File: src/rtl/add_arbiter.sv
// Shared W-bit adder for NREQ requesters behind a 2-stage (operand, sum) pipeline.
// Define ADD_ARB_RR_EN for round-robin arbitration; otherwise fixed priority (lowest index).
module add_arbiter #(
  parameter int NREQ = 4,
  parameter int W    = 16
) (
  input  logic                      clk,
  input  logic                      rst,
  input  logic [NREQ-1:0]           req_valid,
  input  logic [NREQ*W-1:0]         req_a,
  input  logic [NREQ*W-1:0]         req_b,
  output logic [NREQ-1:0]           req_ready,
  output logic                      rsp_valid,
  output logic [W:0]                rsp_sum,
  output logic [$clog2(NREQ)-1:0]   rsp_id,
  input  logic                      rsp_ready
);
  localparam int IDW = $clog2(NREQ);

  logic           r_s1_v;
  logic [W-1:0]   r_a;
  logic [W-1:0]   r_b;
  logic [IDW-1:0] r_s1_id;
  logic           r_s2_v;
  logic [W:0]     r_sum;
  logic [IDW-1:0] r_s2_id;

  logic           w_s2_free;
  logic           w_s1_free;
  logic           w_any;
  logic           w_xfer;
  logic [IDW-1:0] w_idx;

`ifdef ADD_ARB_RR_EN
  logic [IDW-1:0] r_ptr;

  // Search starts at the pointer; IDW-bit addition wraps because NREQ is a power of two.
  always_comb begin
    w_any = 1'b0;
    w_idx = '0;
    for (int unsigned k = 0; k < NREQ; k++) begin
      if (!w_any && req_valid[r_ptr + IDW'(k)]) begin
        w_any = 1'b1;
        w_idx = r_ptr + IDW'(k);
      end
    end
  end

  always_ff @(posedge clk) begin
    if (rst) begin
      r_ptr <= '0;
    end else if (w_xfer) begin
      r_ptr <= w_idx + IDW'(1);
    end
  end
`else
  always_comb begin
    w_any = 1'b0;
    w_idx = '0;
    for (int unsigned k = 0; k < NREQ; k++) begin
      if (!w_any && req_valid[k]) begin
        w_any = 1'b1;
        w_idx = IDW'(k);
      end
    end
  end
`endif

  assign w_s2_free = !r_s2_v || rsp_ready;
  assign w_s1_free = !r_s1_v || w_s2_free;
  assign w_xfer    = w_any && w_s1_free && !rst;

  always_comb begin
    req_ready = '0;
    if (w_xfer) begin
      req_ready[w_idx] = 1'b1;
    end
  end

  always_ff @(posedge clk) begin
    if (rst) begin
      r_s1_v  <= 1'b0;
      r_a     <= '0;
      r_b     <= '0;
      r_s1_id <= '0;
    end else if (w_xfer) begin
      r_s1_v  <= 1'b1;
      r_a     <= req_a[w_idx*W +: W];
      r_b     <= req_b[w_idx*W +: W];
      r_s1_id <= w_idx;
    end else if (w_s1_free) begin
      r_s1_v  <= 1'b0;
    end
  end

  always_ff @(posedge clk) begin
    if (rst) begin
      r_s2_v  <= 1'b0;
      r_sum   <= '0;
      r_s2_id <= '0;
    end else if (w_s2_free) begin
      r_s2_v  <= r_s1_v;
      r_sum   <= {1'b0, r_a} + {1'b0, r_b};
      r_s2_id <= r_s1_id;
    end
  end

  assign rsp_valid = r_s2_v;
  assign rsp_sum   = r_sum;
  assign rsp_id    = r_s2_id;
endmodule

File: config.mk
export PLATFORM = asap7
export DESIGN_NAME = add_arbiter
export DESIGN_NICKNAME = d
export VERILOG_FILES = /design/src/rtl/add_arbiter.sv
export SDC_FILE = /design/constraint.sdc
export NUM_CORES = 1
export LEC_CHECK = 0
export BUFFER_PORTS_ARGS = -buffer_cell BUFx2_ASAP7_75t_R
export CELL_PAD_IN_SITES_DETAIL_PLACEMENT = 1
export CELL_PAD_IN_SITES_GLOBAL_PLACEMENT = 1
export CORE_ASPECT_RATIO = 1.75
export CORE_MARGIN = 2
export CORE_UTILIZATION = 39
export CORNER = TC
export DETAILED_ROUTE_END_ITERATION = 6
export PLACE_DENSITY_LB_ADDON = 0.1
export SLEW_MARGIN = 5
export SYNTH_ARGS = -nofsm -noshare
export SYNTH_HDL_FRONTEND = slang
export SYNTH_SLANG_ARGS = --single-unit
File: constraint.sdc
# times in ps, capacitances in fF
create_clock -name clk -period 1110 [get_ports clk]
set_input_delay 333 -clock clk [delete_from_list [all_inputs] [get_ports clk]]
set_output_delay 333 -clock clk [all_outputs]
set_load 3 [all_outputs]
==> metrics, run 1 <==
GRT Overall Usage=7.65%; P_leak=64.4 nW; DR WL/cell=2.35 um; Fmax=1040 MHz; port bufs=158; clock network power share=23.3%; io pins=159; peak supply drop=0.00110 V; Synth top area share=25.5%; routed wire length on M3=910 um; placed instance area=75.3 um2; Initial DRC Count=80; final non-filler cell area=76.9 um2; die height=20.8 um; CP required=777 ps; root buffer cell=BUFx4; row count=61; Pre-antenna DRT Iters=3; commonest non-fill, non-tap cell in the layout=BUFx2; fin. max-slew vios=0; FFs w/ async S/R, synth=0%; Power Density=2760 mW/mm2; sw frac=31.7%; htree depth=2; top_reg_cell synth=DFFHQNx1; grt ovf=0; clock insertion delay at the later pin of the skew report=60 ps; Die W=13.6 um; Place WS=152 ps; critical path peak fanout=38; register area share after synthesis=25.5%; Final setup violation count=0; GPL Wtd Cong=0.572; highest-count cells in the layout ignoring fill and taps=BUFx2 (158), OA21x2 (62), AND2x2 (62), DFFHQNx1 (55), AOI21x1 (36); DP HPWL=1530 um; first-pass GRT wire length=2750 um; vias in the first global route=5,260; CP arrival=624 ps; M4 WL post-DR=161 um; full die area=282 um2; final wirelength=1770 um; synth warn=1; Clock Skews=4.21 ps; crit path kind=input port to output pin; final hold slack=64.2 ps; post-CTS sizing=0; final core occ=49.1%; area leader, netlist=DFFHQNx1; setup TNS=0 ps; final setup margin=153 ps; Syn Inst Count=499; Post-CTS Setup Repair Bufs=0; internal power=0.000145 W; Sw Pwr=0.0000673 W; FF+latch count, synth=55; max-cap viol count=0; Hold WC Path Type=register to register; element type at the critical path start=input port; synth top area cells=DFFHQNx1 (26%), OA21x2 (10%), AND2x2 (8.6%), OAI22x1 (7.7%), AOI21x1 (6.7%); M2 wire length=540 um; hold buffer count at CTS=0; final hold vios=0; Reg power frac=36.6%; Vias=5,060; minimum clock period=957 ps; Area growth, synth to finish=22.5%; logic gate share of total power=40.1%; clock-pin slew on the worst setup and hold paths=34 ps; initial core utilization=40.1%; clk sink count=55; Final nets=768; post-detailed-route count of antenna-violating nets=0; syn nets=635; CP endpoint kind=output pin; CTS tree=done; vias per cell=6.70; share of post-route cells with drive strength above 1=59.7%; Clock Tree Buf Depth=2; number of CTS-inserted buffers=5; Relative slew margins=37.1%; Remaining DRCs=0; unrepaired setup endpoints after global routing=false; library cells used by synthesis=40; Final period util=86.2%; core area=157 um2; largest net degree at the start of global routing=51; Least-Margin Pin Slew=201 ps; Avg Inst Size Synth=0.126 um2; Ant. Diodes=0; status=complete, no violations; mapped cell area=62.8 um2
==> cells in the mapped netlist (9+ instances only) <==
master	n
AO21x1	24
AO32x1	15
OA21x2	62
DFFHQNx1	55
BUFx3	9
OA211x2	14
OAI22x1	33
INVx1	28
MAJx2	13
BUFx2	24
NAND2x1	24
XNOR2x2	15
XOR2x2	14
AOI21x1	36
OR2x2	15
AND2x2	62
==> stage by stage <==
| stage | cells | total power [W] |
|---|---|---|
| finish | 755 | 0.000212 |
| global route | 755 | 0.000220 |
| CTS | 755 | 0.000214 |
| detailed placement | 747 | 0.000166 |
| global placement | 747 | 0.000165 |
| floorplan | 499 | 0.000147 |
==> power by group through the flow <==
| stage | clock network (W) | logic, W | registers (W) |
|---|---|---|---|
| after global routing | 0.0000521 | 0.0000896 | 0.0000785 |
| after detailed placement | 0 | 0.0000860 | 0.0000804 |
| final | 0.0000495 | 0.0000853 | 0.0000777 |
| after global placement | 0 | 0.0000850 | 0.0000803 |
| after CTS | 0.0000503 | 0.0000862 | 0.0000780 |
| after floorplan | 0 | 0.0000690 | 0.0000783 |
==> flip-flops by register name, summed over array words and instances (netlist names) <==
name,flops
rsp_sum,17
r_a,16
r_b,16
r_s1_id,2
rsp_id,2
r_s1_v,1
rsp_valid,1
==> critical path, stage by stage <==
cell and delay, ps:
BUFx2 44, INVx1 18, BUFx3 48, OA21x2 54
NAND2x2 58, NOR2x1 26, BUFx2 29
==> cells by family (layout without fill, tap and decap cells) <==
logic type      Yosys count  after routing  synth area share, %
xor+xnor                 30             30                 7.69
compound gates          201            201                 37.4
flops                    55             55                 25.5
fa+ha+maj                14             14                 3.04
simple gates            136            136                 19.9
buf+inv                  63            197                 6.41
==> path summary, 6_finish.rpt <==
path,from,to,slack [ps],cells after the start
max,rst,req_ready[3],153,7
min,r_s1_id[1],r_s1_id[1],64,1
max reg2reg,rsp_valid,r_a[6],689,7
min reg2reg,r_s1_id[1],r_s1_id[1],64,1
==> routing by layer <==
layer	GRT usage (%)	part of all wire, %	up-vias
M1	-	-	2040
M2	12.5	30	2680
M3	16.6	51	231
M4	4.02	9.1	109
M5	4.06	9.0	0
M6	0	0	0
M7	0	0	-
==> final cells by class <==
type | instances | area, um2
fill | 1156 | 79.6
multi-input combinational | 381 | 42.7
sequential | 55 | 16.0
timing repair buffer | 161 | 11.8
tap | 122 | 3.56
clock buffer | 8 | 1.59
inverter | 28 | 1.22
Note: power is estimated with default switching activity, not from simulation.
==> run 2: changes to the inputs <==
- CELL_PAD_IN_SITES_GLOBAL_PLACEMENT: 1 -> 2
- CORE_UTILIZATION: 39 -> 33
- CTS_BUF_LIST: default -> BUFx4_ASAP7_75t_R
- clock period: 1110 -> 1080 ps (I/O delays scaled with it)
==> run 2 against run 1 <==
Cell area is 0.64% lower. Clock power is 36% lower. Highest routed layer unchanged. Utilization decreased by 7.8 points. Clock skew is 1.1 ps higher. Sequential power increased by 2.7%. Final cell count increased by 1.3%. Register-to-register slack got worse by 26 ps. Largest cell class unchanged.
==> metrics, run 2 (synthesized netlist as in run 1, its figures left out) <==
status=complete, no violations (unchanged); # fillers=1,226 (was 1,156); Final nets=768 (unchanged); number of CTS-inserted buffers=5 (unchanged); port bufs=158 (unchanged); Setup crit end=req_ready[3] (unchanged); fin. max-slew vios=0 (unchanged); die height=22.2 um (was 20.8 um); DP HPWL=1620 um (was 1530 um); full die area=321 um2 (was 282 um2); total instance count after detailed placement=757 (was 747); hold buffer count at CTS=0 (unchanged); highest-count cells in the layout ignoring fill and taps=BUFx2 (158), OA21x2 (62), AND2x2 (62), DFFHQNx1 (55), AOI21x1 (36) (unchanged); Relative slew margins=37.8% (was 37.1%); P_leak=63.0 nW (was 64.4 nW); CP required=756 ps (was 777 ps); Pre-antenna DRT Iters=4 (was 3); GRT Overall Usage=7.05% (was 7.65%); htree depth=2 (unchanged); Area growth, synth to finish=21.7% (was 22.5%); largest net degree at the start of global routing=51 (unchanged); grt ovf=0 (unchanged); Clock Skews=5.32 ps (was 4.21 ps); final wirelength=1900 um (was 1770 um); commonest non-fill, non-tap cell in the layout=BUFx2 (unchanged); Hold WC Path Type=register to register (unchanged); Ant. Diodes=0 (unchanged); DR WL/cell=2.49 um (was 2.35 um); Worst setup startpoint=rsp_ready (was rst); root buffer cell=BUFx4 (unchanged); vias in the first global route=5,163 (was 5,260); final total power=0.000199 W (was 0.000212 W); Final period util=83.9%; final core occ=41.4% (was 49.1%); M4 WL post-DR=174 um (was 161 um); setup TNS=0 ps (unchanged); max-cap viol count=0 (unchanged); reg2reg start=rsp_valid (unchanged); post-CTS sizing=0 (unchanged); Vias=5,017 (was 5,060); Fmax=1100 MHz; unrepaired setup endpoints after global routing=false (unchanged); core area=185 um2 (was 157 um2); Clock Tree Buf Depth=2 (unchanged); first-pass GRT wire length=2880 um (was 2750 um); Power Density=2610 mW/mm2 (was 2760 mW/mm2); GPL Wtd Cong=0.572 (about the same); max reg flops=17 (unchanged); CTS tree=done (unchanged); final hold vios=0 (unchanged); Top Metal Used=M5 (unchanged); initial core utilization=34.0% (was 40.1%); Register-to-Register Path Depth=7 (unchanged); clock-pin slew on the worst setup and hold paths=35 ps (was 34 ps); Initial DRC Count=97 (was 80); CP endpoint kind=output pin (unchanged); share of post-route cells with drive strength above 1=59.7% (unchanged); Die W=14.4 um (was 13.6 um); minimum clock period=906 ps; post-detailed-route count of antenna-violating nets=0 (unchanged); Remaining DRCs=0 (unchanged); vias per cell=6.56 (was 6.70); row count=66 (was 61); final cell count without fillers=765 (was 755); Post-CTS Setup Repair Bufs=0 (unchanged); element type at the critical path start=input port (unchanged); routed wire length on M3=931 um (was 910 um); clk sink count=55 (unchanged); critical path peak fanout=23 (was 38); crit path kind=input port to output pin (unchanged); FF-to-FF setup slack=662 ps (was 689 ps); Final setup violation count=0 (unchanged); clock insertion delay at the later pin of the skew report=63 ps (was 60 ps); io pins=159 (unchanged); CP arrival=582 ps (was 624 ps); Least-Margin Pin Slew=199 ps (was 201 ps); M2 wire length=596 um (was 540 um); Reg2Reg Capture Point=r_a[4] (was r_a[6]); peak supply drop=0.000877 V (was 0.00110 V)
run 2: through the flow:
stage,worst slack [ps],hold slack (ps),instance area (um2)
after detailed placement,174,62.7,75.6
after global placement,177,62.6,75.6
after CTS,173,62.8,76.4
after global routing,159,64.2,76.4
after floorplan,265,59.0,62.8
final,174,62.1,76.4
run 2: layout make-up:
type | instances | area, um2 | share of cell area, %
clock buffer | 5 | 0.510 | 0.668
sequential | 55 | 16.0 | 21.0
clock inverter | 3 | 0.292 | 0.382
multi-input combinational | 381 | 42.7 | 55.9
inverter | 28 | 1.22 | 1.60
timing repair buffer | 161 | 11.8 | 15.4
tap | 132 | 3.85 | 5.04
run 2: worst min path at each step:
stage	from	to	slack [ps]	cells past startpoint
final	r_s1_id[1]	r_s1_id[1]	62	1
after global routing	r_s1_id[1]	r_s1_id[1]	64	1
after CTS	r_s1_id[1]	r_s1_id[1]	63	1
after detailed placement	r_s1_id[1]	r_s1_id[1]	63	1
after global placement	r_s1_id[1]	r_s1_id[1]	63	1
after floorplan	r_s1_id[1]	r_s1_id[1]	59	1
run 2: critical path, stage by stage:
cell and delay, ps:
BUFx2 17, OR2x2 49, OA21x2 65, NAND2x2 59, NOR2x1 27, BUFx2 30
run 2: where the power goes:
part	internal, W	switching (W)
Combinational	0.0000473	0.0000404
Clock	0.0000102	0.0000216
Sequential	0.0000711	0.00000875
Total	0.000129	0.0000708
run 2: routing by layer:
layer  global-route usage, %  up-vias
M1                         -     2039
M6                         0        0
M5                      4.65        0
M4                      3.72      119
M2                      11.6     2615
M3                      14.5      244
M7                         0        -
==> run 3: changes to the inputs <==
- clock period: 1080 -> 866 ps (I/O delays scaled with it)
==> run 3 against run 2 <==
Final cell count is the same. First-iteration DRC count shrank 1.0%. Via count grew 0.48%. Largest cell class unchanged. Worst hold slack gained 0.66 ps. Power grew 24%. Critical path type unchanged. Clock skew shrank 0.32 ps. Global-route usage shrank 0.13 points. Routed wire length shrank 0.68%. Die area is the same.
==> metrics, run 3 (synthesized netlist as in run 1, its figures left out) <==
status=complete, no violations (unchanged); post-CTS sizing=0 (unchanged); peak supply drop=0.00101 V (was 0.000877 V); final cell count without fillers=765 (unchanged); Fmax=1280 MHz; Clock Tree Buf Depth=2 (unchanged); full die area=321 um2 (unchanged); GPL Wtd Cong=0.570 (was 0.572); # fillers=1,251 (was 1,226); hold buffer count at CTS=0 (unchanged); Ant. Diodes=0 (unchanged); max-cap viol count=0 (unchanged); GRT Overall Usage=6.92% (was 7.05%); unrepaired setup endpoints after global routing=false (unchanged); area occupied by multi-input gates=42.7 um2 (unchanged); DR WL/cell=2.47 um (was 2.49 um); Relative slew margins=41.7% (was 37.8%); root buffer cell=BUFx4 (unchanged); Remaining DRCs=0 (unchanged); grt ovf=0 (unchanged); Final nets=768 (unchanged); critical path peak fanout=23 (unchanged); CP required=606 ps (was 756 ps); final wirelength=1890 um (was 1900 um); vias per cell=6.59 (was 6.56); final setup margin=83.9 ps (was 174 ps); total instance count after detailed placement=757 (unchanged); CP arrival=522 ps (was 582 ps); vias in the first global route=5,217 (was 5,163); highest-count cells in the layout ignoring fill and taps=BUFx2 (158), OA21x2 (62), AND2x2 (62), DFFHQNx1 (55), AOI21x1 (36) (unchanged); routed wire length on M3=912 um (was 931 um); initial core utilization=34.0% (unchanged); final hold vios=0 (unchanged); DP HPWL=1600 um (was 1620 um); clock-pin slew on the worst setup and hold paths=34 ps (was 35 ps); Hold WC Path Type=register to register (unchanged); CP endpoint kind=output pin (unchanged); Vias=5,041 (was 5,017); die height=22.2 um (unchanged); commonest non-fill, non-tap cell in the layout=BUFx2 (unchanged); Final period util=90.3%; htree depth=2 (unchanged); Final setup violation count=0 (unchanged); Die W=14.4 um (unchanged); io pins=159 (unchanged); M4 WL post-DR=182 um (was 174 um); core area=185 um2 (unchanged); first-pass GRT wire length=2830 um (was 2880 um); fin. max-slew vios=0 (unchanged); share of post-route cells with drive strength above 1=59.7% (unchanged); element type at the critical path start=input port (unchanged); Clock Skews=5.00 ps (was 5.32 ps); CTS tree=done (unchanged); register area=16.0 um2 (unchanged); port bufs=158 (unchanged); final total power=0.000248 W (was 0.000199 W); post-detailed-route count of antenna-violating nets=0 (unchanged); P_leak=63.0 nW (about the same); minimum clock period=782 ps; Initial DRC Count=96 (was 97); row count=66 (unchanged); Top Metal Used=M5 (unchanged); number of CTS-inserted buffers=5 (unchanged); M2 wire length=600 um (was 596 um); clock insertion delay at the later pin of the skew report=62 ps (was 63 ps); Least-Margin Pin Slew=187 ps (was 199 ps); max reg flops=17 (unchanged); Power Density=3240 mW/mm2 (was 2610 mW/mm2); crit path kind=input port to output pin (unchanged); Place WS=88.0 ps (was 174 ps); Area growth, synth to finish=22.0% (was 21.7%); setup TNS=0 ps (unchanged); largest net degree at the start of global routing=51 (unchanged); Post-CTS Setup Repair Bufs=0 (unchanged); clk sink count=55 (unchanged); Pre-antenna DRT Iters=4 (unchanged)
run 3: cell count changes in the layout (fill, tap and decap cells not counted):
cell / delta
INVx6: -1
CKINVDCx5p33: +1
INVx2: +1
INVx3: -1
run 3: worst max-delay path, stage by stage:
cell	delay [ps]
BUFx2	17
OR2x2	51
OA21x2	64
NAND2x2	60
NOR2x1	26
BUFx2	30
run 3: routing by layer:
layer  global-route usage (%)  vias up
M5                       4.56        0
M2                       11.0     2642
M7                          0        -
M4                       3.88      110
M6                          0        0
M3                       14.4      249
M1                          -     2040
run 3: cell type report:
cell class | instances | share of cell area (%)
clock buffer | 5 | 0.666
clock inverter | 3 | 0.628
inverter | 28 | 1.60
multi-input combinational | 381 | 55.8
sequential | 55 | 20.9
tap | 132 | 5.02
timing repair buffer | 161 | 15.4
run 3: per-stage QoR:
stage / utilization (%) / cell area, um2 / hold slack (ps)
after floorplan: - / 62.8 / 59.0
after global placement: 40.9 / 75.6 / 62.9
after detailed placement: 40.9 / 75.6 / 62.7
after CTS: 41.5 / 76.6 / 62.8
after global routing: 41.5 / 76.6 / 64.8
final: 41.5 / 76.6 / 62.8
run 3: power breakdown:
group	switching [W]	internal [W]	leakage [nW]
sequential	0.0000110	0.0000886	12.5
clock	0.0000267	0.0000126	0.918
combinational	0.0000503	0.0000590	49.5
run 3: worst paths after layout:
check / cells after the start / end / slack (ps) / startpoint
setup / recovery: 6 / req_ready[3] / 84 / rsp_ready
hold / removal: 1 / r_s1_id[1] / 63 / r_s1_id[1]
setup reg to reg: 7 / r_a[7] / 439 / rsp_valid
hold reg to reg: 1 / r_s1_id[1] / 63 / r_s1_id[1]
